## config.mk

```make
export PLATFORM = asap7
export DESIGN_NAME = ballot_collector_flat
export DESIGN_NICKNAME = d
export VERILOG_FILES = /design/src/rtl/ballot_collector_if.sv /design/src/rtl/ballot_collector.sv /design/src/flat_wrapper.sv
export SDC_FILE = /design/constraint.sdc
export NUM_CORES = 1
export LEC_CHECK = 0
export ABC_AREA = 1
export CORE_MARGIN = 2.5
export CORE_UTILIZATION = 60
export CORNER = WC
export DETAILED_ROUTE_END_ITERATION = 10
export DONT_BUFFER_PORTS = 1
export GPL_TIMING_DRIVEN = 0
export PLACE_DENSITY = 0.84
export SYNTH_ARGS = -nofsm -noshare
export SYNTH_HDL_FRONTEND = slang
export SYNTH_SLANG_ARGS = --single-unit
```

## constraint.sdc

```tcl
# times in ps, capacitances in fF
create_clock -name clk -period 480 [get_ports clk]
set_clock_uncertainty 5 [all_clocks]
set_input_delay 24 -clock clk [delete_from_list [all_inputs] [get_ports clk]]
set_output_delay 24 -clock clk [all_outputs]
set_load 1 [all_outputs]
```

## src/rtl/ballot_collector_if.sv

```systemverilog
// Ballot stream between the ballot source and the collector.
// Valid/ready handshake carrying a voter ID and a round-close flag.
interface ballot_collector_if;
  logic       in_valid;
  logic       in_ready;
  logic [5:0] in_id;
  logic       in_last;

  modport master (
    output in_valid,
    output in_id,
    output in_last,
    input  in_ready
  );

  modport slave (
    input  in_valid,
    input  in_id,
    input  in_last,
    output in_ready
  );
endinterface

```

## src/rtl/ballot_collector.sv

```systemverilog
// Ballot collector: stages one voting round into voter masks.
// Emits the round as a one-cycle strobe, flags dup/bad ballots.
module ballot_collector #(
  parameter int TIMEOUT = 16,
  parameter int TO_W    = 5
) (
  input  logic                clk,
  input  logic                reset,
  ballot_collector_if.slave   bus,
  output logic [31:0]         np,
  output logic [7:0]          vip,
  output logic                vvip,
  output logic                out_valid,
  output logic [7:0]          round_cnt,
  output logic                err_dup,
  output logic                err_id
);

  typedef enum logic [1:0] {
    IDLE,
    COLLECT,
    EMIT
  } state_t;

  localparam logic [TO_W-1:0] TO_SAT  = TO_W'(TIMEOUT);
  localparam logic [TO_W-1:0] TO_LAST =
    TO_W'((TIMEOUT == 0) ? 0 : TIMEOUT - 1);

  state_t          state;
  logic [31:0]     s_np;
  logic [7:0]      s_vip;
  logic            s_vvip;
  logic [31:0]     n_np;
  logic [7:0]      n_vip;
  logic            n_vvip;
  logic [TO_W-1:0] idle;
  logic            acc;
  logic            dup;
  logic            bad;
  logic            tmo;
  logic            close;

  assign bus.in_ready = !reset && (state != EMIT);
  assign acc = bus.in_valid && bus.in_ready;

  assign tmo = (TIMEOUT != 0) && (state == COLLECT)
            && !acc && (idle == TO_LAST);
  assign close = (acc && bus.in_last) || tmo;

  // Staging masks as they would look after the current ballot.
  always_comb begin
    n_np   = s_np;
    n_vip  = s_vip;
    n_vvip = s_vvip;
    dup    = 1'b0;
    bad    = 1'b0;
    if (acc) begin
      unique case (1'b1)
        (bus.in_id[5] == 1'b0): begin
          dup = s_np[bus.in_id[4:0]];
          n_np[bus.in_id[4:0]] = 1'b1;
        end
        (bus.in_id[5:3] == 3'b100): begin
          dup = s_vip[bus.in_id[2:0]];
          n_vip[bus.in_id[2:0]] = 1'b1;
        end
        (bus.in_id == 6'd40): begin
          dup    = s_vvip;
          n_vvip = 1'b1;
        end
        default: bad = 1'b1;
      endcase
    end
  end

  // Round FSM, staging, idle timer and registered outputs.
  always_ff @(posedge clk) begin
    if (reset) begin
      state     <= IDLE;
      s_np      <= '0;
      s_vip     <= '0;
      s_vvip    <= 1'b0;
      idle      <= '0;
      np        <= '0;
      vip       <= '0;
      vvip      <= 1'b0;
      out_valid <= 1'b0;
      round_cnt <= '0;
      err_dup   <= 1'b0;
      err_id    <= 1'b0;
    end else begin
      np        <= '0;
      vip       <= '0;
      vvip      <= 1'b0;
      out_valid <= 1'b0;
      if (acc) begin
        s_np   <= n_np;
        s_vip  <= n_vip;
        s_vvip <= n_vvip;
        if (dup) err_dup <= 1'b1;
        if (bad) err_id  <= 1'b1;
      end
      unique case (state)
        IDLE: begin
          if (acc) begin
            idle  <= '0;
            state <= bus.in_last ? EMIT : COLLECT;
          end
        end
        COLLECT: begin
          if (acc) begin
            idle <= '0;
          end else if (idle != TO_SAT) begin
            idle <= idle + 1'b1;
          end
          if (close) state <= EMIT;
        end
        EMIT: begin
          state     <= IDLE;
          s_np      <= '0;
          s_vip     <= '0;
          s_vvip    <= 1'b0;
          round_cnt <= round_cnt + 8'd1;
        end
        default: state <= IDLE;
      endcase
      if (close) begin
        np        <= n_np;
        vip       <= n_vip;
        vvip      <= n_vvip;
        out_valid <= 1'b1;
      end
    end
  end

endmodule

```

## src/flat_wrapper.sv

```systemverilog
// flat-port wrapper written by rule: the top's interface ports become plain ports
module ballot_collector_flat 
#(
  parameter int TIMEOUT = 16,
  parameter int TO_W    = 5
)
  (clk, reset, np, vip, vvip, out_valid, round_cnt, err_dup, err_id, bus_in_valid, bus_in_id, bus_in_last, bus_in_ready);
  ballot_collector_if bus_i ();
  input  logic clk;
  input  logic reset;
  output logic [31:0] np;
  output logic [7:0] vip;
  output logic vvip;
  output logic out_valid;
  output logic [7:0] round_cnt;
  output logic err_dup;
  output logic err_id;
  input wire logic [$bits(bus_i.in_valid)-1:0] bus_in_valid;
  input wire logic [$bits(bus_i.in_id)-1:0] bus_in_id;
  input wire logic [$bits(bus_i.in_last)-1:0] bus_in_last;
  output wire logic [$bits(bus_i.in_ready)-1:0] bus_in_ready;
  assign bus_i.in_valid = bus_in_valid;
  assign bus_i.in_id = bus_in_id;
  assign bus_i.in_last = bus_in_last;
  assign bus_in_ready = bus_i.in_ready;
  ballot_collector #(.TIMEOUT(TIMEOUT), .TO_W(TO_W)) u_core (.clk(clk), .reset(reset), .bus(bus_i), .np(np), .vip(vip), .vvip(vvip), .out_valid(out_valid), .round_cnt(round_cnt), .err_dup(err_dup), .err_id(err_id));
endmodule
```

* After elaboration in Yosys (flattened, before gate mapping) *
Cells that the tools add are included.

word-level totals
  bits in registers = 100
  bits in latches = 0
  memory bits (writable) = 0
  bits in read-only memories = 0
  input port bits = 10
  output and inout port bits = 53
  logic and storage cells = 78
  memories = 0

cells by class
  add/sub/neg operators = 2
  multiply operators = 0
  div/mod/pow operators = 0
  $lt $le $gt $ge = 4
  equal/unequal tests = 10
  shift operators = 0
  muxes and demuxes = 27
  bitwise gates (word level) = 4
  reductions and logical operators = 19

operator list
  cell                   count
  $mux W32               2
  $or A32 B32 Y32        1
  $mux W8                2
  $mux W5                3
  $mux W1                10
  $pmux W5 S2            1
  $add A8 B1 Y8 const B  1
  $or A8 B8 Y8           1
  $logic_and A1 B1 Y1    7
  $eq A6 B6 Y1 const B   1
  $lt A5 B6 Y1 const B   1
  $mux W2                3
  $reduce_and A2 Y1      3
  $add A5 B1 Y5 const B  1
  $bmux W1 S5            1
  $demux W1 S5           1
  $eq A5 B4 Y1 const B   1
  $ge A5 B1 Y1 const B   1
  $ne A5 B5 Y1 const B   1
  $lt A3 B4 Y1 const B   1
  $ne A2 B1 Y1 const B   2
  $pmux W2 S2            1
  $reduce_or A2 Y1       2
  $bmux W1 S3            1
  15 further kinds       17

* Depth between registers and ports, before layout *
Gate-level depths: netlist of the first run.

  word-level depth = 9
  depth in mapped cells = 10
  gate-level depth less buffers = 9

* Least setup slack after synthesis of the first run *
No wires, ideal clock.

  path kind = flip-flop to flip-flop
  start = reg u_core.state[0]
  end = reg u_core.np[3]
  setup time = 28.1 ps
  arrival = 366.3 ps
  data required time = 446.9 ps
  path slack = 80.6 ps
  stages on the path, launching flop included = 9
  path buffers = 1
  period minus slack after synthesis = 399.4 ps
  cells stage by stage = DFFHQNx1 -> INVx3 -> NOR2x2 -> NOR2x2 -> AND3x1 -> NOR2x2 -> NOR2x2 -> BUFx3 -> AND2x2

between the ends
  word-level cells in the longest chain between the ends = 9
  elaborated cells on any way between the ends = 12
  those cells by class = eq/ne (2); mux (1); bitwise (1); reduce/logical (8)

ends and longest elaborated chain
  element                            line                     source
  start, declared                    ballot_collector.sv:29   state_t state;
  start signal, assigned             ballot_collector.sv:107  state <= bus.in_last ? EMIT : COLLECT;
  $ne A2 B2 Y1                       ballot_collector.sv:43   assign bus.in_ready = !reset && (state != EMIT);
  $logic_and A1 B1 Y1                ballot_collector.sv:43
  $logic_and A1 B1 Y1                ballot_collector.sv:44   assign acc = bus.in_valid && bus.in_ready;
  $logic_not A1 Y1                   ballot_collector.sv:47   && !acc && (idle == TO_LAST);
  $logic_and A1 B1 Y1 (2 in series)  ballot_collector.sv:47
  $logic_or A1 B1 Y1                 ballot_collector.sv:48   assign close = (acc && bus.in_last) || tmo;
  $not A1 Y1 (no source line)        -
  $reduce_or A2 Y1 (no source line)  -
  end signal, assigned               ballot_collector.sv:128  np <= n_np;
  end, declared                      ballot_collector.sv:10   output logic [31:0] np,

Several ways; a longest one is shown, not always the timed one.
A chain may end at the register's enable or synchronous reset.

* Worst setup path in the final report of the first run *
  start = reg u_core.state[0]
  end = reg u_core.np[19]

The elaborated chain is that of the path after synthesis.

==> out/metrics.yaml, run 1 <==
die_w_microns: 15.4
p_leak_nw: 938
num-nets-final: 555
crit_arrival_ps: 524
cts_tree: "done"
clk_latency_ps: 106
power_density_nw_per_um2: 5150
initial_utilization_pct: 62.9
cp.required_ps: 559
path_class: "register to register"
routed_wirelength_microns: 1140
h-tree-depth: 3
core_sq_um: 103
vias: 3903
layout_setup_ws_ps: 34.7
setup_viol: 0
dieArea_sq_um: 237
hp-class: "input port to register"
cpMaxStageDelayCell: "DFFHQNx1"
avgSynthCellArea_sq_um: 0.128
drive_above_1_share_pct: 29.3
synth_nets: 518
path_cells: "INVx3 -> NOR2x2 -> NOR2x2 -> AND3x1 -> NOR2x2 -> NOR2x2 -> BUFx3 -> AND2x2"
synthCells: 508
grt-ovfl-total: 0
die_height_microns: 15.4
synth-seq-area-share_pct: 45.0
crit_top_cell: "NOR2x2"
finalHoldViolations: 0
clock_sinks: 100
firstDrtPassIters: 4
post-route-util_pct: 69.4
synth_seq_cells: 100
grt_start_max_net_pins: 17
post_drt_via_cell_ratio: 6.25
critPathMaxFanout: 10
grt_pass1_wl_microns: 1830
finalSetupTns_ps: 0
ioPinCount: 63
fp-row-count: 37
ys_warn_count: 1
synth_area_sq_um: 64.9
gp_congestion: 0.551
worst_slew_pin_slew_ps: 151
rsz0062_at_grt: "no"
drt_iter0_markers: 60
drv_slew: 0
grt_pass1_vias: 3784
ir_drop_mv: 2.57
cts_made_buffers: 9
finalCritPeriodShare_pct: 92.8
cts-root-buf: "BUFx2"
max_stage_delay_ps: 106
placedCellCount: 582
clock_path_buffers: 2
postRouteAntennaNets: 0
ctsResizeCount: 0
area_growth_pct: 10.2
diodes: 0
fin_crit_ps: 445
timing.fmax_mhz: 2250
max_slew_margin_pct: 52.7
gr-usage-all-layers_pct: 5.86
stdcell_count: 624
drc: 0
worst_setup_path_start_kind: "register"
worst_hold_slack_ps: 8.31
drv_cap: 0
dp_hpwl_microns: 878
place_ws_ps: 36.8
avgRoutedWirePerCell_microns: 1.82
status: "finished, final reports clean"
synthDistinctLibCells: 25
clkTransAtPathRegs_ps: 73
endpoint_kind: "register"
port_buffers: 0
nFillCells: 525
-- layer usage --
layer  part of all wire (%)  wire length (microns)  vias up  track usage, %
M3                       49                    554      163            11.7
M7                        0                      0        -               0
M1                        -                      -     1624               -
M2                       39                    442     2066            12.2
M6                        0                      0        0               0
M4                      8.8                    100       50            2.59
M5                      3.5                     40        0            1.99
-- per-stage QoR --
stage	total power, mW	instance area (sq um)
final	0.368	71.5
after global routing	0.376	71.5
after CTS	0.369	71.4
after detailed placement	0.229	67.0
after global placement	0.229	67.0
after floorplan	0.226	64.9
-- critical path: cells and delay by family (launching register included) --
| kind | cells | cell delay (ps) |
|---|---|---|
| and+or+nand+nor | 6 | 227 |
| DFF | 1 | 106 |
| buffers and inverters | 2 | 81 |
-- cell usage in the layout, fill, tap and decap left out --
cell type / instances
AND2x2: 72
AND2x4: 4
AND3x1: 16
AND3x4: 1
AO21x1: 11
AOI211x1: 1
AOI21x1: 26
BUFx10: 2
BUFx2: 50
BUFx24: 3
BUFx3: 5
BUFx6f: 1
DFFHQNx1: 100
INVx1: 79
INVx2: 4
INVx3: 1
INVx5: 1
NAND2x1: 27
NAND2x2: 2
NAND3x1: 4
NOR2x1: 67
NOR2x2: 5
NOR3x1: 1
OA21x2: 8
OAI21x1: 51
OR3x1: 5
OR4x1: 1
XOR2x2: 2
-- final timing paths --
kind | slack (ps) | endpoint | depth (start not counted) | startpoint
hold / removal | 8 | u_core.idle[4] | 4 | reset
hold reg to reg | 89 | u_core.round_cnt[3] | 2 | u_core.round_cnt[3]
setup reg to reg | 35 | u_core.np[19] | 8 | u_core.state[0]
setup / recovery | 35 | u_core.np[19] | 8 | u_core.state[0]
-- Yosys cell counts, drive strengths merged --
library cell	instances	area share, %
NOR3	1	0.25
XOR2	2	0.49
AND3	17	2.5
OAI21	51	9.2
AOI21	26	4.7
INV	84	5.8
AND2	76	11
NAND3	4	0.99
AOI211	1	0.27
OR3	5	0.67
OA21	8	1.3
DFFHQN	100	45
BUF	20	2.5
AO21	11	1.5
OR4	1	0.16
NAND2	29	4.1
NOR2	72	10
-- what timing repair did --
action / 4_1_cts / 5_1_grt
setup endpoints to repair: 0 / 1
setup buffers: 0 / 1
hold buffers: 25 / 0
hold endpoints to repair: 86 / 0
-- kinds of logic after synthesis --
| family | synth area share, % |
|---|---|
| xor gates and xnor gates | 0.495 |
| DFF | 45.0 |
| and+or+nand+nor | 29.4 |
| AOI/OAI and AO/OA | 16.9 |
| buffers and inverters | 8.27 |
-- flip-flops by register name, summed over array words and instances, names as in the netlist --
register and count:
u_core.s_vip 8, u_core.vvip 1, u_core.s_np 32, u_core.err_dup 1
u_core.out_valid 1, u_core.round_cnt 8, u_core.idle 5, u_core.s_vvip 1
u_core.state 2, u_core.err_id 1, u_core.vip 8, u_core.np 32
-- layout make-up --
| class | count | area [sq um] | area share [%] |
|---|---|---|---|
| clock buffers | 15 | 2.45 | 3.43 |
| inverters | 84 | 3.76 | 5.26 |
| flip-flops and latches | 100 | 29.2 | 40.8 |
| plain buffers | 20 | 1.60 | 2.24 |
| clock inverters | 1 | 0.102 | 0.143 |
| well taps | 74 | 2.16 | 3.02 |
| repair buffers | 26 | 1.90 | 2.65 |
| multi-input cells | 304 | 30.3 | 42.4 |
-- power by group --
part / total [mW] / internal [mW] / switching [mW]
registers: 0.196 / 0.195 / 0.00125
clock network: 0.144 / 0.0805 / 0.0636
logic: 0.0276 / 0.00899 / 0.0180
total: 0.368 / 0.284 / 0.0828
Power figures use the tool's default switching activity.
==> inputs of run 2 (changes only) <==
- ABC_AREA: 1 -> not set
- CORE_MARGIN: 2.5 -> not set
==> out/metrics.yaml, run 2 <==
clock_path_buffers: 2  # unchanged
clk_latency_ps: 107  # about the same
crit_arrival_ps: 544  # +19 ps
clkTransAtPathRegs_ps: 77  # +4 ps
fp-row-count: 37  # unchanged
total_power_mw: 0.346  # -5.9%
largestRegisters: "u_core.np: 32 flops, u_core.s_np: 32 flops"
initial_utilization_pct: 61.1  # -1.9 points
r2r_end: "u_core.vvip"
postRouteAntennaNets: 0  # unchanged
drc: 0  # unchanged
layout_setup_ws_ps: 13.7  # -21.0 ps
grt_pass1_wl_microns: 1720  # -5.8%
yosys-top-cells-count: "100 x DFFHQNx1, 79 x INVx1, 74 x NOR2x1"
clockPowerShare_pct: 35.3  # -3.8 points
mostFrequentLayoutCell: "DFFHQNx1"
status: "finished, final reports clean"
drv_cap: 0  # unchanged
synth_top_area_share_pct: 47.6  # +2.6 points
r2r_start: "u_core.state[1]"
finalCritPeriodShare_pct: 97.1  # +4.4 points
timing.fmax_mhz: 2140  # -4.5%
grt_start_max_net_pins: 17  # unchanged
top_layer: "M5"
power.share.switching_pct: 23.6  # +1.1 points
grt_pass1_vias: 3731  # -1.4%
hp-class: "input port to register"
synth_area_sq_um: 61.3  # -5.5%
min-delay-start: "bus_in_id[1]"
min_path_cells: 4  # unchanged
gp_congestion: 0.570  # +3.4%
p_seq_share_pct: 56.5  # +3.1 points
num-nets-final: 522  # -5.9%
cts_made_buffers: 9  # unchanged
grt-ovfl-total: 0  # unchanged
r2r_cells: 7  # -1
placedCellCount: 545  # -6.4%
fin_crit_ps: 466  # +21.0 ps
finalHoldViolations: 0  # unchanged
clock_sinks: 100  # unchanged
ys.flop_type: "DFFHQNx1"
firstDrtPassIters: 4  # unchanged
design_area_sq_um: 67.7  # -5.3%
layout_common_cells: "100 x DFFHQNx1, 79 x INVx1, 74 x NOR2x1"
setup_viol: 0  # unchanged
core_sq_um: 100  # -2.6%
rsz0062_at_grt: "no"
postSynth.asyncResetShare_pct: 0  # unchanged
dieArea_sq_um: 147  # -38%
intPower_mw: 0.264  # -7.2%
diodes: 0  # unchanged
min_to: "u_core.s_vip[7]"
synth-seq-area-share_pct: 47.6  # +2.6 points
stdcell_count: 591  # -5.3%
worst_setup_path_start_kind: "register"
worst-r2r-setup-slack_ps: 14  # -21 ps
routed_wirelength_microns: 1060  # -6.9%
p_switching_mw: 0.0816  # -1.5%
synth_nets: 481  # -7.1%
p_leak_nw: 815  # -13%
avgRoutedWirePerCell_microns: 1.79  # -1.8%
die_w_microns: 12.1  # -21%
max_slew_margin_pct: 64.1  # +11 points
synthCells: 471  # -7.3%
cts_tree: "done"
port_buffers: 0  # unchanged
die_height_microns: 12.1  # -21%
cts-root-buf: "BUFx2"
synth_seq_cells: 100  # unchanged
area_growth_pct: 10.4
synthDistinctLibCells: 30  # +20%
place_ws_ps: -4.81  # -41.6 ps
synthTopCellsByArea: "DFFHQNx1 48%, NOR2x1 11%, OA21x2 6.2%"
h-tree-depth: 3  # unchanged
drv_slew: 0  # unchanged
ir_drop_mv: 2.75  # +7.2%
drt-m2-wl_microns: 375  # -15%
drive_above_1_share_pct: 32.3  # +3.0 points
power_density_nw_per_um2: 5120  # -0.72%
avgSynthCellArea_sq_um: 0.130  # +1.9%
vias: 3939  # +0.92%
critPathMaxFanout: 10  # unchanged
endpoint_kind: "register"
worst_slew_pin_slew_ps: 115  # -36.7 ps
post-route-util_pct: 67.5  # -1.9 points
post_drt_via_cell_ratio: 6.66  # +6.6%
path_class: "register to register"
wl_m4_microns: 135  # +35%
dp_hpwl_microns: 742  # -16%
synth.most_common_cell: "DFFHQNx1"
placed_area_sq_um: 63.5  # -5.3%
drt_iter0_markers: 106  # +77%
ioPinCount: 63  # unchanged
yosysTopAreaCell: "DFFHQNx1"
p_comb_share_pct: 8.2  # +0.7 points
wl_m3_microns: 517  # -6.7%
gr-usage-all-layers_pct: 8.94  # +3.1 points
ys_warn_count: 1  # unchanged
nFillCells: 508  # -3.2%
cp.required_ps: 557  # -2 ps
-- run 2: cell types whose count changed after synthesis, sizes merged, moves of 5 or more --
cell	delta
AND2	-59
AND3	-5
AOI21	-21
NOR2	+11
OA21	+29
OA211	+20
OAI21	-45
OR2	+6
OR3	+12
OR5	+5
-- run 2: metal layers --
layer  vias up  track usage, %
M3         269            18.0
M4          42            4.16
M1        1571               -
M7           -               0
M2        2057            19.1
M5           0            2.52
M6           0               0
-- run 2: layout make-up --
cell class,instances,area [sq um],share of cell area [%]
Clock buffer,14,1.84,2.71
Buffer,23,2.17,3.21
Timing Repair Buffer,30,2.19,3.23
Sequential cell,100,29.2,43.1
Inverter,81,3.57,5.28
Multi-Input combinational cell,267,26.4,39.0
Clock inverter,2,0.219,0.323
Tap cell,74,2.16,3.19
-- run 2: stage by stage --
stage,hold slack (ps),TNS [ps]
after floorplan,37.5,0
after global placement,41.2,0
after detailed placement,42.0,-4.81
after CTS,0.193,0
after global routing,0.0718,0
final,6.29,0
-- run 2: cell families after synthesis --
kind of cell	after synthesis	synth area share (%)
buffers and inverters	104	9.37
and+or+nand+nor	178	26.9
DFF	100	47.6
AOI/OAI and AO/OA	85	15.2
xor gates and xnor gates	4	1.05
-- run 2: critical path: stages, from the launching register on --
cell,delay [ps]
DFFHQNx1,118
OA211x2,62
BUFx6f,34
OR5x1,70
AO21x1,46
BUFx6f,43
BUFx12f,39
AOI21x1,21
-- run 2: how the worst max path moves through the flow --
stage / start / to / slack [ps] / depth (start not counted)
floorplan: u_core.state[0] / u_core.vvip / 25 / 8
global placement: u_core.state[0] / u_core.vvip / 2 / 8
detailed placement: u_core.state[0] / u_core.vvip / -5 / 8
CTS: u_core.state[1] / u_core.vvip / 4 / 7
global route: u_core.state[0] / u_core.vvip / 5 / 8
finish: u_core.state[1] / u_core.vvip / 14 / 7
-- run 2: power by group through the flow --
stage          clock [mW]  combinational [mW]  sequential (mW)
6_report            0.122              0.0286            0.196
5_1_grt             0.129              0.0297            0.196
4_1_cts             0.122              0.0275            0.196
3_5_place_dp            0              0.0246            0.204
3_3_place_gp            0              0.0245            0.204
2_1_floorplan           0              0.0217            0.204
-- run 2: repair_timing --
action / CTS / global route
setup buffers: 1 / 2
resized for setup: 0 / 0
hold buffers: 23 / 4
endpoints found under the hold margin: 58 / 7
endpoints found under the setup margin: 32 / 1
==> inputs of run 3 (changes only) <==
- CORE_ASPECT_RATIO: not set -> 0.7
==> out/metrics.yaml, run 3 (same netlist as run 2, synthesis figures left out) <==
gr-usage-all-layers_pct: 9.04  # +0.11 points
path_class: "register to register"
layout_setup_ws_ps: 18.1  # +4.43 ps
status: "finished, final reports clean"
routed_wirelength_microns: 1050  # -0.76%
multi_input_area_sq_um: 26.4  # unchanged
seq_area_sq_um: 29.2  # unchanged
drc: 0  # unchanged
drv_slew: 0  # unchanged
drt_iter0_markers: 92  # -13%
gp_congestion: 0.590  # +3.5%
grt-ovfl-total: 0  # unchanged
clock_sinks: 100  # unchanged
nFillCells: 489  # -3.7%
crit_arrival_ps: 534  # -9 ps
rsz0062_at_grt: "no"
r2r_end: "u_core.vvip"
diodes: 0  # unchanged
drv_cap: 0  # unchanged
firstDrtPassIters: 4  # unchanged
p_switching_mw: 0.0761  # -6.7%
path_cells: "OA211x2 -> BUFx6f -> OR5x1 -> AO21x1 -> BUFx6f -> BUFx12f -> AOI21x1"
r2r_start: "u_core.state[1]"
initial_utilization_pct: 60.8  # -0.27 points
postRouteAntennaNets: 0  # unchanged
ir_drop_mv: 2.62  # -4.7%
worst_slew_pin_slew_ps: 112  # -2.65 ps
cts_made_buffers: 9  # unchanged
cts_tree: "done"
clockPowerShare_pct: 36.3  # +1.0 points
port_buffers: 0  # unchanged
max_slew_margin_pct: 65.0  # +0.83 points
avgRoutedWirePerCell_microns: 1.86  # +4.0%
setup_viol: 0  # unchanged
finalHoldViolations: 0  # unchanged
finalSetupTns_ps: 0  # unchanged
mostFrequentLayoutCell: "DFFHQNx1"
worst-r2r-setup-slack_ps: 18  # +4 ps
cp.required_ps: 552  # -5 ps
intPower_mw: 0.272  # +3.0%
endpoint_kind: "register"
critPathMaxFanout: 10  # unchanged
p_seq_share_pct: 56.0  # -0.5 points
area_growth_pct: 8.37
grt_pass1_wl_microns: 1700  # -1.3%
p_leak_nw: 801  # -1.8%
hp-class: "input port to register"
critical_path.endpoint: "u_core.vvip"
num-nets-final: 508  # -2.7%
die_height_microns: 10.5  # -14%
r2r_cells: 7  # unchanged
fp-row-count: 31  # -16%
crit_top_cell: "BUFx6f"
place_ws_ps: -0.732  # +4.08 ps
cp-startpoint: "u_core.state[1]"
largestRegisters: "u_core.np: 32 flops, u_core.s_np: 32 flops"
layout_common_cells: "100 x DFFHQNx1, 79 x INVx1, 74 x NOR2x1"
power_density_nw_per_um2: 5250  # +2.6%
dieArea_sq_um: 147  # +0.44%
timing.fmax_mhz: 2170  # +0.96%
clk_latency_ps: 95  # -12 ps
max_stage_delay_ps: 118  # about the same
finalCritPeriodShare_pct: 96.2  # -0.92 points
drive_above_1_share_pct: 30.3  # -2.0 points
power.share.switching_pct: 21.8  # -1.7 points
vias: 3869  # -1.8%
design_area_sq_um: 66.4  # -1.9%
worst_setup_path_start_kind: "register"
h-tree-depth: 3  # unchanged
placed_area_sq_um: 63.1  # -0.55%
cts-root-buf: "BUFx4"
fin_crit_ps: 462  # -4.43 ps
grt_start_max_net_pins: 16  # -1
p_comb_share_pct: 7.7  # -0.5 points
post_drt_via_cell_ratio: 6.86  # +2.9%
dp_hpwl_microns: 752  # +1.3%
cpMaxStageDelayCell: "DFFHQNx1"
ioPinCount: 63  # unchanged
grt_pass1_vias: 3643  # -2.4%
die_w_microns: 14.1  # +16%
core_sq_um: 101  # +0.45%
clock_path_buffers: 2  # unchanged
clkTransAtPathRegs_ps: 42  # -35 ps
-- run 3: cell count changes in the layout (fill, tap and decap cells not counted), sizes merged --
cell  before  now
BUF       67   53
INV       83   82
-- run 3: layer usage --
layer	global-route usage, %	wire [microns]
M4	3.31	117
M5	3.51	54
M3	16.2	458
M7	0	0
M2	21.5	420
M6	0	0
-- run 3: stage by stage --
step                      utilization (%)  instances  hold WS [ps]  power, mW
final                                65.9        564          3.74      0.349
after global routing                 65.9        564          2.04      0.357
after CTS                            65.9        564          3.86      0.349
after detailed placement             62.6        533          41.5      0.228
after global placement               62.6        533          40.5      0.228
after floorplan                         -        471          37.5      0.225
-- run 3: worst min path at each step --
stage / cells after the start / from / endpoint
after floorplan: 2 / reset / u_core.idle[3]
after global placement: 2 / reset / u_core.idle[4]
after detailed placement: 2 / reset / u_core.idle[4]
after CTS: 4 / bus_in_last / u_core.out_valid
after global routing: 4 / bus_in_last / u_core.out_valid
final: 4 / bus_in_last / u_core.out_valid
-- run 3: repair_timing --
item                                    CTS  global route
setup buffers                             1             0
endpoints found under the setup margin    4             0
hold buffers                             15             0
gates resized for setup                   0             0
endpoints found under the hold margin    32             0
-- run 3: power by group through the flow --
stage                     clock network (mW)  registers, mW  logic, mW
final                                  0.127          0.195     0.0270
after global routing                   0.133          0.195     0.0282
after CTS                              0.128          0.195     0.0267
after detailed placement                   0          0.204     0.0245
after global placement                     0          0.204     0.0243
after floorplan                            0          0.204     0.0217
-- run 3: final cells by class --
type | count | area share (%)
flip-flops and latches | 100 | 43.9
multi-input cells | 267 | 39.7
inverters | 81 | 5.38
plain buffers | 23 | 3.27
clock buffers | 14 | 3.14
well taps | 62 | 2.72
repair buffers | 16 | 1.76
clock inverters | 1 | 0.110
-- run 3: critical path, delay by kind of cell (launching register included) --
family                 cells  cell delay (ps)
buffers and inverters      3              116
and+or+nand+nor            1               69
DFF                        1              118
AOI/OAI and AO/OA          3              131
